===== config.mk =====
export PLATFORM = asap7
export DESIGN_NAME = axi2apb_slave_regs_flat
export DESIGN_NICKNAME = d
export VERILOG_FILES = /design/src/rtl/axi2apb_slave_regs_pkg.sv /design/src/rtl/axi2apb_slave_regs_if.sv /design/src/rtl/axi2apb_slave_regs_wait_cnt.sv /design/src/rtl/axi2apb_slave_regs.sv /design/src/flat_wrapper.sv
export SDC_FILE = /design/constraint.sdc
export NUM_CORES = 1
export LEC_CHECK = 0
export ABC_AREA = 1
export BUFFER_PORTS_ARGS = -buffer_cell BUFx2_ASAP7_75t_R
export CORE_MARGIN = 3
export CORE_UTILIZATION = 50
export CORNER = TC
export DETAILED_ROUTE_END_ITERATION = 12
export GPL_TIMING_DRIVEN = 0
export PLACE_DENSITY = 0.75
export SLEW_MARGIN = 20
export SYNTH_ARGS = -nofsm -noshare
export SYNTH_HDL_FRONTEND = slang
export SYNTH_HIERARCHICAL = 1
export SYNTH_MINIMUM_KEEP_SIZE = 0
export SYNTH_SLANG_ARGS = --single-unit

===== constraint.sdc =====
# times in ps, capacitances in fF
create_clock -name clk -period 1414 [get_ports clk]
set_input_delay 0 -clock clk [delete_from_list [all_inputs] [get_ports clk]]
set_output_delay 0 -clock clk [all_outputs]
set_load 3 [all_outputs]

===== src/rtl/axi2apb_slave_regs_pkg.sv =====
// Shared definitions for the APB control-register completer.
// Holds the FSM encoding, the offsets of the read-only registers relative to
// NUM_REGS, and the width helper for the optional wait-state counter.
package axi2apb_slave_regs_pkg;

    typedef enum logic {
        ST_IDLE   = 1'b0,
        ST_ACCESS = 1'b1
    } state_t;

    // Read-only registers sit directly above the RW bank.
    localparam int IDX_STATUS_OFS = 0;
    localparam int IDX_XFER_OFS   = 1;

    // Counter width able to hold WAIT_CYCLES; never narrower than one bit.
    function automatic int wcnt_bits(input int wait_cycles);
        return (wait_cycles < 1) ? 1 : $clog2(wait_cycles + 1);
    endfunction

endpackage


===== src/rtl/axi2apb_slave_regs_if.sv =====
// APB completer-side signal bundle (one pselSX/preadySX/pslverrSX/prdataSX port).
// master: drives psel/penable/pwrite/paddr/pwdata, receives prdata/pready/pslverr.
// slave:  the mirror image, used by axi2apb_slave_regs.
interface axi2apb_slave_regs_if #(
    parameter int ADDR_BITS = 8
);
    logic                 psel;
    logic                 penable;
    logic                 pwrite;
    logic [ADDR_BITS-1:0] paddr;
    logic [31:0]          pwdata;
    logic [31:0]          prdata;
    logic                 pready;
    logic                 pslverr;

    modport master (
        output psel, penable, pwrite, paddr, pwdata,
        input  prdata, pready, pslverr
    );

    modport slave (
        input  psel, penable, pwrite, paddr, pwdata,
        output prdata, pready, pslverr
    );
endinterface


===== src/rtl/axi2apb_slave_regs_wait_cnt.sv =====
// Wait-state counter: loads WAIT_CYCLES at setup, counts down while selected.
// Latency: zero flag is registered state, valid the cycle after the load.
// Backpressure: none; the owner holds pready low until zero is set.
// Only built when AXI2APB_SLV_WAIT_EN is defined.
`ifdef AXI2APB_SLV_WAIT_EN
module axi2apb_slave_regs_wait_cnt #(
    parameter int WAIT_CYCLES = 2,
    parameter int WCNT_BITS   = 2
) (
    input  logic clk,
    input  logic reset,
    input  logic load,
    input  logic dec,
    output logic zero
);
    logic [WCNT_BITS-1:0] wait_cnt;

    always_ff @(posedge clk or posedge reset) begin
        if (reset) begin
            wait_cnt <= '0;
        end else if (load) begin
            wait_cnt <= WCNT_BITS'(WAIT_CYCLES);
        end else if (dec && (wait_cnt != '0)) begin
            wait_cnt <= wait_cnt - 1'b1;
        end
    end

    assign zero = (wait_cnt == '0);
endmodule
`endif


===== src/rtl/axi2apb_slave_regs.sv =====
// APB completer with NUM_REGS RW registers plus RO status and transfer-count registers.
// Latency: setup->done is 2 clk, plus WAIT_CYCLES when AXI2APB_SLV_WAIT_EN is defined.
// Backpressure: pready held low during wait states; pslverr flags unmapped/RO-write.
// Ports: clk, reset (async, active-high), apb (slave modport), status_in (RO status
// value sampled at completion), regs_q (flat RW contents, reg i at [32*i+31:32*i]).
module axi2apb_slave_regs
    import axi2apb_slave_regs_pkg::*;
#(
    parameter int ADDR_BITS   = 8,
    parameter int NUM_REGS    = 4,
    parameter int WAIT_CYCLES = 2
) (
    input  logic                     clk,
    input  logic                     reset,
    axi2apb_slave_regs_if.slave      apb,
    input  logic [31:0]              status_in,
    output logic [NUM_REGS*32-1:0]   regs_q
);
    localparam int IDX_BITS = ADDR_BITS - 2;
    localparam logic [IDX_BITS-1:0] IDX_STATUS = IDX_BITS'(NUM_REGS + IDX_STATUS_OFS);
    localparam logic [IDX_BITS-1:0] IDX_XFER   = IDX_BITS'(NUM_REGS + IDX_XFER_OFS);

    state_t              state;
    logic [IDX_BITS-1:0] idx_q;
    logic                dir_q;      // latched pwrite
    logic [31:0]         wdata_q;
    logic [31:0]         xfer_cnt;
    logic                wait_done;
    logic                setup_vld;
    logic [31:0]         rd_dat;
    logic                is_rw, is_ro, is_err;
    logic [1:0]          paddr_lsb_unused;

    assign paddr_lsb_unused = apb.paddr[1:0];

    // A setup phase is only honoured from IDLE; psel&penable there is ignored.
    assign setup_vld = (state == ST_IDLE) && apb.psel && !apb.penable;

`ifdef AXI2APB_SLV_WAIT_EN
    axi2apb_slave_regs_wait_cnt #(
        .WAIT_CYCLES (WAIT_CYCLES),
        .WCNT_BITS   (wcnt_bits(WAIT_CYCLES))
    ) u_wait_cnt (
        .clk   (clk),
        .reset (reset),
        .load  (setup_vld),
        .dec   ((state == ST_ACCESS) && apb.psel),
        .zero  (wait_done)
    );
`else
    localparam int wait_cycles_unused = WAIT_CYCLES;
    assign wait_done = 1'b1;
`endif

    assign apb.pready = (state == ST_ACCESS) && apb.psel && apb.penable && wait_done;

    // Decode on the index latched at setup.
    assign is_rw  = (idx_q < IDX_BITS'(NUM_REGS));
    assign is_ro  = (idx_q == IDX_STATUS) || (idx_q == IDX_XFER);
    assign is_err = !(is_rw || is_ro) || (dir_q && is_ro);

    assign apb.pslverr = apb.pready && is_err;

    always_comb begin
        rd_dat = '0;
        for (int i = 0; i < NUM_REGS; i++) begin
            if (idx_q == IDX_BITS'(i)) rd_dat = regs_q[32*i +: 32];
        end
        if (idx_q == IDX_STATUS) rd_dat = status_in;
        if (idx_q == IDX_XFER)   rd_dat = xfer_cnt;   // pre-increment value
    end

    assign apb.prdata = (apb.pready && !dir_q && !is_err) ? rd_dat : '0;

    always_ff @(posedge clk or posedge reset) begin
        if (reset) begin
            state    <= ST_IDLE;
            idx_q    <= '0;
            dir_q    <= 1'b0;
            wdata_q  <= '0;
            xfer_cnt <= '0;
            regs_q   <= '0;
        end else begin
            case (state)
                ST_IDLE: begin
                    if (setup_vld) begin
                        state   <= ST_ACCESS;
                        idx_q   <= apb.paddr[ADDR_BITS-1:2];
                        dir_q   <= apb.pwrite;
                        wdata_q <= apb.pwdata;
                    end
                end
                ST_ACCESS: begin
                    if (!apb.psel) begin
                        // Aborted transfer: nothing commits, nothing is counted.
                        state <= ST_IDLE;
                    end else if (apb.pready) begin
                        state    <= ST_IDLE;
                        xfer_cnt <= xfer_cnt + 32'd1;
                        if (dir_q && is_rw) begin
                            for (int i = 0; i < NUM_REGS; i++) begin
                                if (idx_q == IDX_BITS'(i)) regs_q[32*i +: 32] <= wdata_q;
                            end
                        end
                    end
                end
                default: state <= ST_IDLE;
            endcase
        end
    end
endmodule

===== src/flat_wrapper.sv =====
// flat-port wrapper written by rule: the top's interface ports become plain ports
module axi2apb_slave_regs_flat import axi2apb_slave_regs_pkg::*;
#(
    parameter int ADDR_BITS   = 8,
    parameter int NUM_REGS    = 4,
    parameter int WAIT_CYCLES = 2
)
  (clk, reset, status_in, regs_q, apb_psel, apb_penable, apb_pwrite, apb_paddr, apb_pwdata, apb_prdata, apb_pready, apb_pslverr);
  axi2apb_slave_regs_if #(.ADDR_BITS(ADDR_BITS)) apb_i ();
  input  logic clk;
  input  logic reset;
  input  logic [31:0] status_in;
  output logic [NUM_REGS*32-1:0] regs_q;
  input wire logic [$bits(apb_i.psel)-1:0] apb_psel;
  input wire logic [$bits(apb_i.penable)-1:0] apb_penable;
  input wire logic [$bits(apb_i.pwrite)-1:0] apb_pwrite;
  input wire logic [$bits(apb_i.paddr)-1:0] apb_paddr;
  input wire logic [$bits(apb_i.pwdata)-1:0] apb_pwdata;
  output wire logic [$bits(apb_i.prdata)-1:0] apb_prdata;
  output wire logic [$bits(apb_i.pready)-1:0] apb_pready;
  output wire logic [$bits(apb_i.pslverr)-1:0] apb_pslverr;
  assign apb_i.psel = apb_psel;
  assign apb_i.penable = apb_penable;
  assign apb_i.pwrite = apb_pwrite;
  assign apb_i.paddr = apb_paddr;
  assign apb_i.pwdata = apb_pwdata;
  assign apb_prdata = apb_i.prdata;
  assign apb_pready = apb_i.pready;
  assign apb_pslverr = apb_i.pslverr;
  axi2apb_slave_regs #(.ADDR_BITS(ADDR_BITS), .NUM_REGS(NUM_REGS), .WAIT_CYCLES(WAIT_CYCLES)) u_core (.clk(clk), .reset(reset), .apb(apb_i), .status_in(status_in), .regs_q(regs_q));
endmodule

After elaboration in Yosys (flattened, before gate mapping)
Index checks and enable logic that the tools add are counted.
- flip-flop bits (word level): 200
- output and inout port bits: 162
- eq/ne operators: 5
- muxes and demuxes: 11
- $lt $le $gt $ge: 1
- reduce and logical (&&, ||, !) cells: 23
- $add $sub $neg: 1
- bitwise logic cells: 1
- operators by type and width (kind ; count):
    two-way mux 32 bit ; 7
    adder 32 x 1 -> 32 bit, second input constant ; 1
    AND reduction 5 bit ; 4
    equality test 6 x 2 -> 1 bit, second input constant ; 2
    equality test 6 x 3 -> 1 bit, second input constant ; 2
    logical AND 1 bit ; 9
    equality test 6 x 1 -> 1 bit, second input constant ; 1
    logical NOT 6 bit ; 1
    less-than comparator 6 x 3 -> 1 bit, second input constant ; 1
    logical NOT 1 bit ; 4
    logical OR 1 bit ; 3
    two-way mux 1 bit ; 3
    AND reduction 3 bit ; 1
    one-hot mux 1 bit (2 select lines) ; 1
    AND reduction 2 bit ; 1
    inverter 1 bit ; 1

Longest topological paths before layout
- word-level depth: 8
- mapped depth: 9

Worst setup path before layout
Ideal clock, no wire load.
- kind: register to register
- start point: register u_core.xfer_cnt[0]
- end point: register u_core.xfer_cnt[22]
- cell stages (with the launch flop): 9
- slack: 1120.0 ps
- arrival time: 275.2 ps
- buffers on the path: 0
- period minus slack after synthesis: 294.0 ps
- data required time: 1395.1 ps
- library setup time: 18.9 ps
- cell sequence: DFFASRHQNx1 NOR2x1 NAND3x1 INVx1 NAND2x1 NOR2x1 NAND2x1 NOR2x1 XOR2x2
- longest elaborated chain between the ends: 1
- RTL lines (element ; RTL line ; source):
    from (decl) ; axi2apb_slave_regs.sv:27 ; logic [31:0] xfer_cnt;
    from (signal assigned) ; axi2apb_slave_regs.sv:99 ; xfer_cnt <= xfer_cnt + 32'd1;
    adder 32 x 1 -> 32 bit ; axi2apb_slave_regs.sv:99 ;
Every way passes these cells.
A chain may end at the register's enable or synchronous reset.

Worst setup path in the final report
- start point: register u_core.idx_q[4]
- end point: output apb_prdata[21]
- longest elaborated chain between the ends: 8
- elaborated cells between the ends (all ways): 21
- those cells by class: 1 x order compare; 5 x eq/ne; 7 x mux; 8 x reduce/logical
- RTL lines (element ; RTL line ; source):
    from (decl) ; axi2apb_slave_regs.sv:24 ; logic [IDX_BITS-1:0] idx_q;
    from (signal assigned) ; axi2apb_slave_regs.sv:88 ; idx_q <= apb.paddr[ADDR_BITS-1:2];
    logical NOT 6 bit (tied with other cells) ; axi2apb_slave_regs.sv:67 ; if (idx_q == IDX_BITS'(i)) rd_dat = regs_q[32*i +: 32];
    two-way mux 32 bit / logical OR 1 bit (equally long branches) ; axi2apb_slave_regs.sv:67, axi2apb_slave_regs.sv:59 ;
    two-way mux 32 bit / logical OR 1 bit (equally long branches) ; axi2apb_slave_regs.sv:67, axi2apb_slave_regs.sv:60 ;
    two-way mux 32 bit / logical NOT 1 bit (equally long branches) ; axi2apb_slave_regs.sv:67, axi2apb_slave_regs.sv:60 ;
    two-way mux 32 bit / logical OR 1 bit (equally long branches) ; axi2apb_slave_regs.sv:67, axi2apb_slave_regs.sv:60 ;
    two-way mux 32 bit / logical NOT 1 bit (equally long branches) ; axi2apb_slave_regs.sv:69, axi2apb_slave_regs.sv:73 ;
    two-way mux 32 bit / logical AND 1 bit (equally long branches) ; axi2apb_slave_regs.sv:70, axi2apb_slave_regs.sv:73 ;
    two-way mux 32 bit (*) ; axi2apb_slave_regs.sv:73 ; assign apb.prdata = (apb.pready && !dir_q && !is_err) ? rd_dat : '0;
    to (decl) ; flat_wrapper.sv:19 ; output wire logic [$bits(apb_i.prdata)-1:0] apb_prdata;
Mark *: on every way between the ends. The rest lies on a longest branch, timed or not.

==> metrics.cfg <==
[status]
outcome = complete, no violations

[critical_path]
end_kind = primary output
worstPathMaxFanout = 10
slowest_stage = DFFASRHQNx1
cp-endpoint = apb_prdata[21]
cp.required_ps = 1414
r2r_slack_ps = 1073
rr_startpoint = u_core/idx_q[4]
ff2ff_path_depth = 7
critPathMaxStageDelay_ps = 75
cp_top_family = simple AND/OR/NAND/NOR gates
rr_endpoint = u_core/regs_q[121]
path_buf_inv = 2
worstPathCellList = NAND3x2 -> NOR2x1 -> NAND2x2 -> BUFx2 -> OAI21x1 -> AOI21x1 -> AOI21x1 -> BUFx2
worstPathArrival_ps = 438
worst_setup_path_start_kind = flop
path_class = flop to primary output
cp.depth = 8
cp-startpoint = u_core/idx_q[4]

[grt]
grt_max_degree = 48
grt-ovfl-total = 0
grt_pass1_vias = 12200
grt_pass1_wl_um = 7550
grtUsageTotal_pct = 11.0

[synth]
syn_avg_cell_area_um2 = 0.139
syn_inst = 1151
ys_warn_count = 33
ys_types = 31
yosysSeqAreaShare_pct = 47.3
async_reset_ff_share_pct = 100
synth_top_flop_cell = DFFASRHQNx1
synth_seq_cells = 200
syn_area_um2 = 160

[sta]
hold_viol = 0
tns_ps = 0
max-slew-margin-rel_pct = 67.0
min_period_over_period_pct = 31.0
grt_setup_unrepaired = no
drv_slew = 0
clock.fmax_mhz = 2280
worst_pin_slew_ps = 106
skew_ps = 8.29
min_period_ps = 438
setup_violations = 0

[die]
die_h_um = 23.9
io-pin-count = 239
start_util_pct = 51.1
die_w_um = 23.9
core_um2 = 314
rows = 65
die_area_um2 = 571

[cts]
htreeDepth = 4
cts_buffers = 17
cts-root-buf = BUFx4
cts_hold_buf = 209
ctsResizeCount = 0
tritoncts = built
insertion_delay_ps = 90
clk_pin_slew_ps = 20
cts_setup_buffers = 0
ctsLongestPathBuffers = 2
clkSinkCount = 200

[placed_design]
dpl.hpwl_um = 3880
io_buffers = 236
gp_congestion = 0.592

[cells_and_area]
drive_gt1_share_pct = 34.4
multiInputGateArea_um2 = 68.3
fin_nets = 1895
area_growth_pct = 32.6
register_area_um2 = 75.8
num_antenna_cells = 0
fill_cells = 1664

[detailed_routing]
antenna_violating_nets_post_route = 0
drt-total-wl_um = 5270
vias_per_cell = 6.86
dr.pass1.iters = 4
via_count = 13400
drt_iter0_markers = 362
remaining_drc_errors = 0
wl_per_cell_um = 2.69

[power_and_ir_drop]
power_density_mw_per_mm2 = 1710
irDropWorstVdd_v = 0.000868
leakagePower_uw = 0.160
power_uw = 363

[flow_run]
maxCapViolCount = 0

[min_path]
hold_path.class = input port to async pin

==> tightest hold or removal path, stage by stage <==
cell and delay, ps:
BUFx2 15, BUFx2 17, BUFx2 17, BUFx2 17, BUFx2 20, INVx4 12, BUFx24 30
==> flip-flops by register name (all words and copies together) (netlist names) <==
register,cells
u_core/state,1
u_core/dir_q,1
u_core/wdata_q,32
u_core/idx_q,6
u_core/regs_q,128
u_core/xfer_cnt,32
==> routing by layer <==
metal | wire length [um] | vias up | GRT usage [%]
M1 | - | 4757 | -
M2 | 1490 | 7205 | 22.0
M3 | 2550 | 1273 | 22.4
M4 | 968 | 194 | 6.08
M5 | 269 | 0 | 3.39
M6 | 0 | 0 | 0
M7 | 0 | - | 0
==> cells in the mapped netlist (3+ instances only) <==
master       count  area share, %
NOR3x1           6           0.60
INVx2            3           0.11
DFFASRHQNx1    200             47
OAI21x1         21            1.5
XOR2x2          26            2.6
NOR2x1         234             13
AOI21x1         45            3.3
AOI22x1         25            2.3
INVx1          193            5.3
BUFx3           10           0.55
OAI22x1         47            4.3
BUFx6f           8           0.73
AND2x2           8           0.44
AND4x1           3           0.19
NAND2x2          6           0.55
NAND2x1         27            1.5
AOI211x1         3           0.33
AND3x1           8           0.44
NAND3x1          9           0.90
OA211x2         10           0.73
OR3x1            5           0.27
OR4x1            4           0.25
AO21x1         170            9.3
BUFx2           73            3.3
==> worst min path at each step <==
stage | startpoint | end | slack, ps | cells past startpoint
2_1_floorplan | apb_penable | u_core/state | -3 | 1
3_3_place_gp | apb_penable | u_core/state | 16 | 2
3_5_place_dp | apb_penable | u_core/state | 16 | 2
4_1_cts | reset | u_core/regs_q[86] | 10 | 7
5_1_grt | apb_pwdata[12] | u_core/wdata_q[12] | 9 | 7
6_report | reset | u_core/xfer_cnt[23] | 11 | 7
==> per-stage QoR <==
| step | setup WS (ps) | area (um2) | utilization (%) | instances | hold WS [ps] |
|---|---|---|---|---|---|
| after detailed placement | 1075 | 192 | 61.1 | 1720 | 16.3 |
| after global routing | 958 | 213 | 67.8 | 1959 | 9.17 |
| after floorplan | 866 | 169 | - | 1350 | -3.03 |
| after global placement | 691 | 190 | 60.6 | 1716 | 15.6 |
| final | 976 | 213 | 67.8 | 1959 | 10.6 |
| after CTS | 977 | 213 | 67.8 | 1959 | 10.5 |
==> cell usage in the layout, fill, tap and decap left out, types with 3 or more instances in the layout <==
cell type	n
AND2x2	8
AND3x1	8
AND4x1	3
AO21x1	170
AOI211x1	3
AOI21x1	45
AOI22x1	25
BUFx10	18
BUFx2	518
BUFx24	4
BUFx3	10
BUFx6f	8
DFFASRHQNx1	200
INVx1	192
INVx2	3
INVx3	3
INVx4	5
NAND2x1	27
NAND2x2	6
NAND3x1	9
NOR2x1	234
NOR3x1	6
OA211x2	10
OAI21x1	21
OAI22x1	47
OR3x1	5
OR4x1	4
TIEHIx1	200
XOR2x2	26
==> where the power goes <==
group	total, uW	switching, uW	internal [uW]	leakage, uW
Clock	126	66.1	59.9	0.00696
Combinational	97.9	57.4	40.4	0.122
Sequential	139	9.42	129	0.0315
Total	363	133	230	0.160
==> cell families (layout without fill, tap and decap cells) <==
family                 Yosys count  count (layout)  synth area share [%]
flip-flops                     200             200                  47.3
other                            1             200                0.0273
AO/OA/AOI/OAI                  323             323                  21.8
XOR/XNOR                        26              26                  2.60
buffers and inverters          289             768                  10.1
AND/OR/NAND/NOR                312             312                  18.2
==> final cells by class <==
type,count,share of cell area [%]
plain buffers,92,3.52
clock buffers,19,1.78
clock inverters,11,0.809
inverters,197,4.11
multi-input cells,661,32.1
flip-flops and latches,200,35.7
well taps,130,1.78
tie cells,200,4.12
repair buffers,449,16.1
Power figures use the tool's default switching activity.
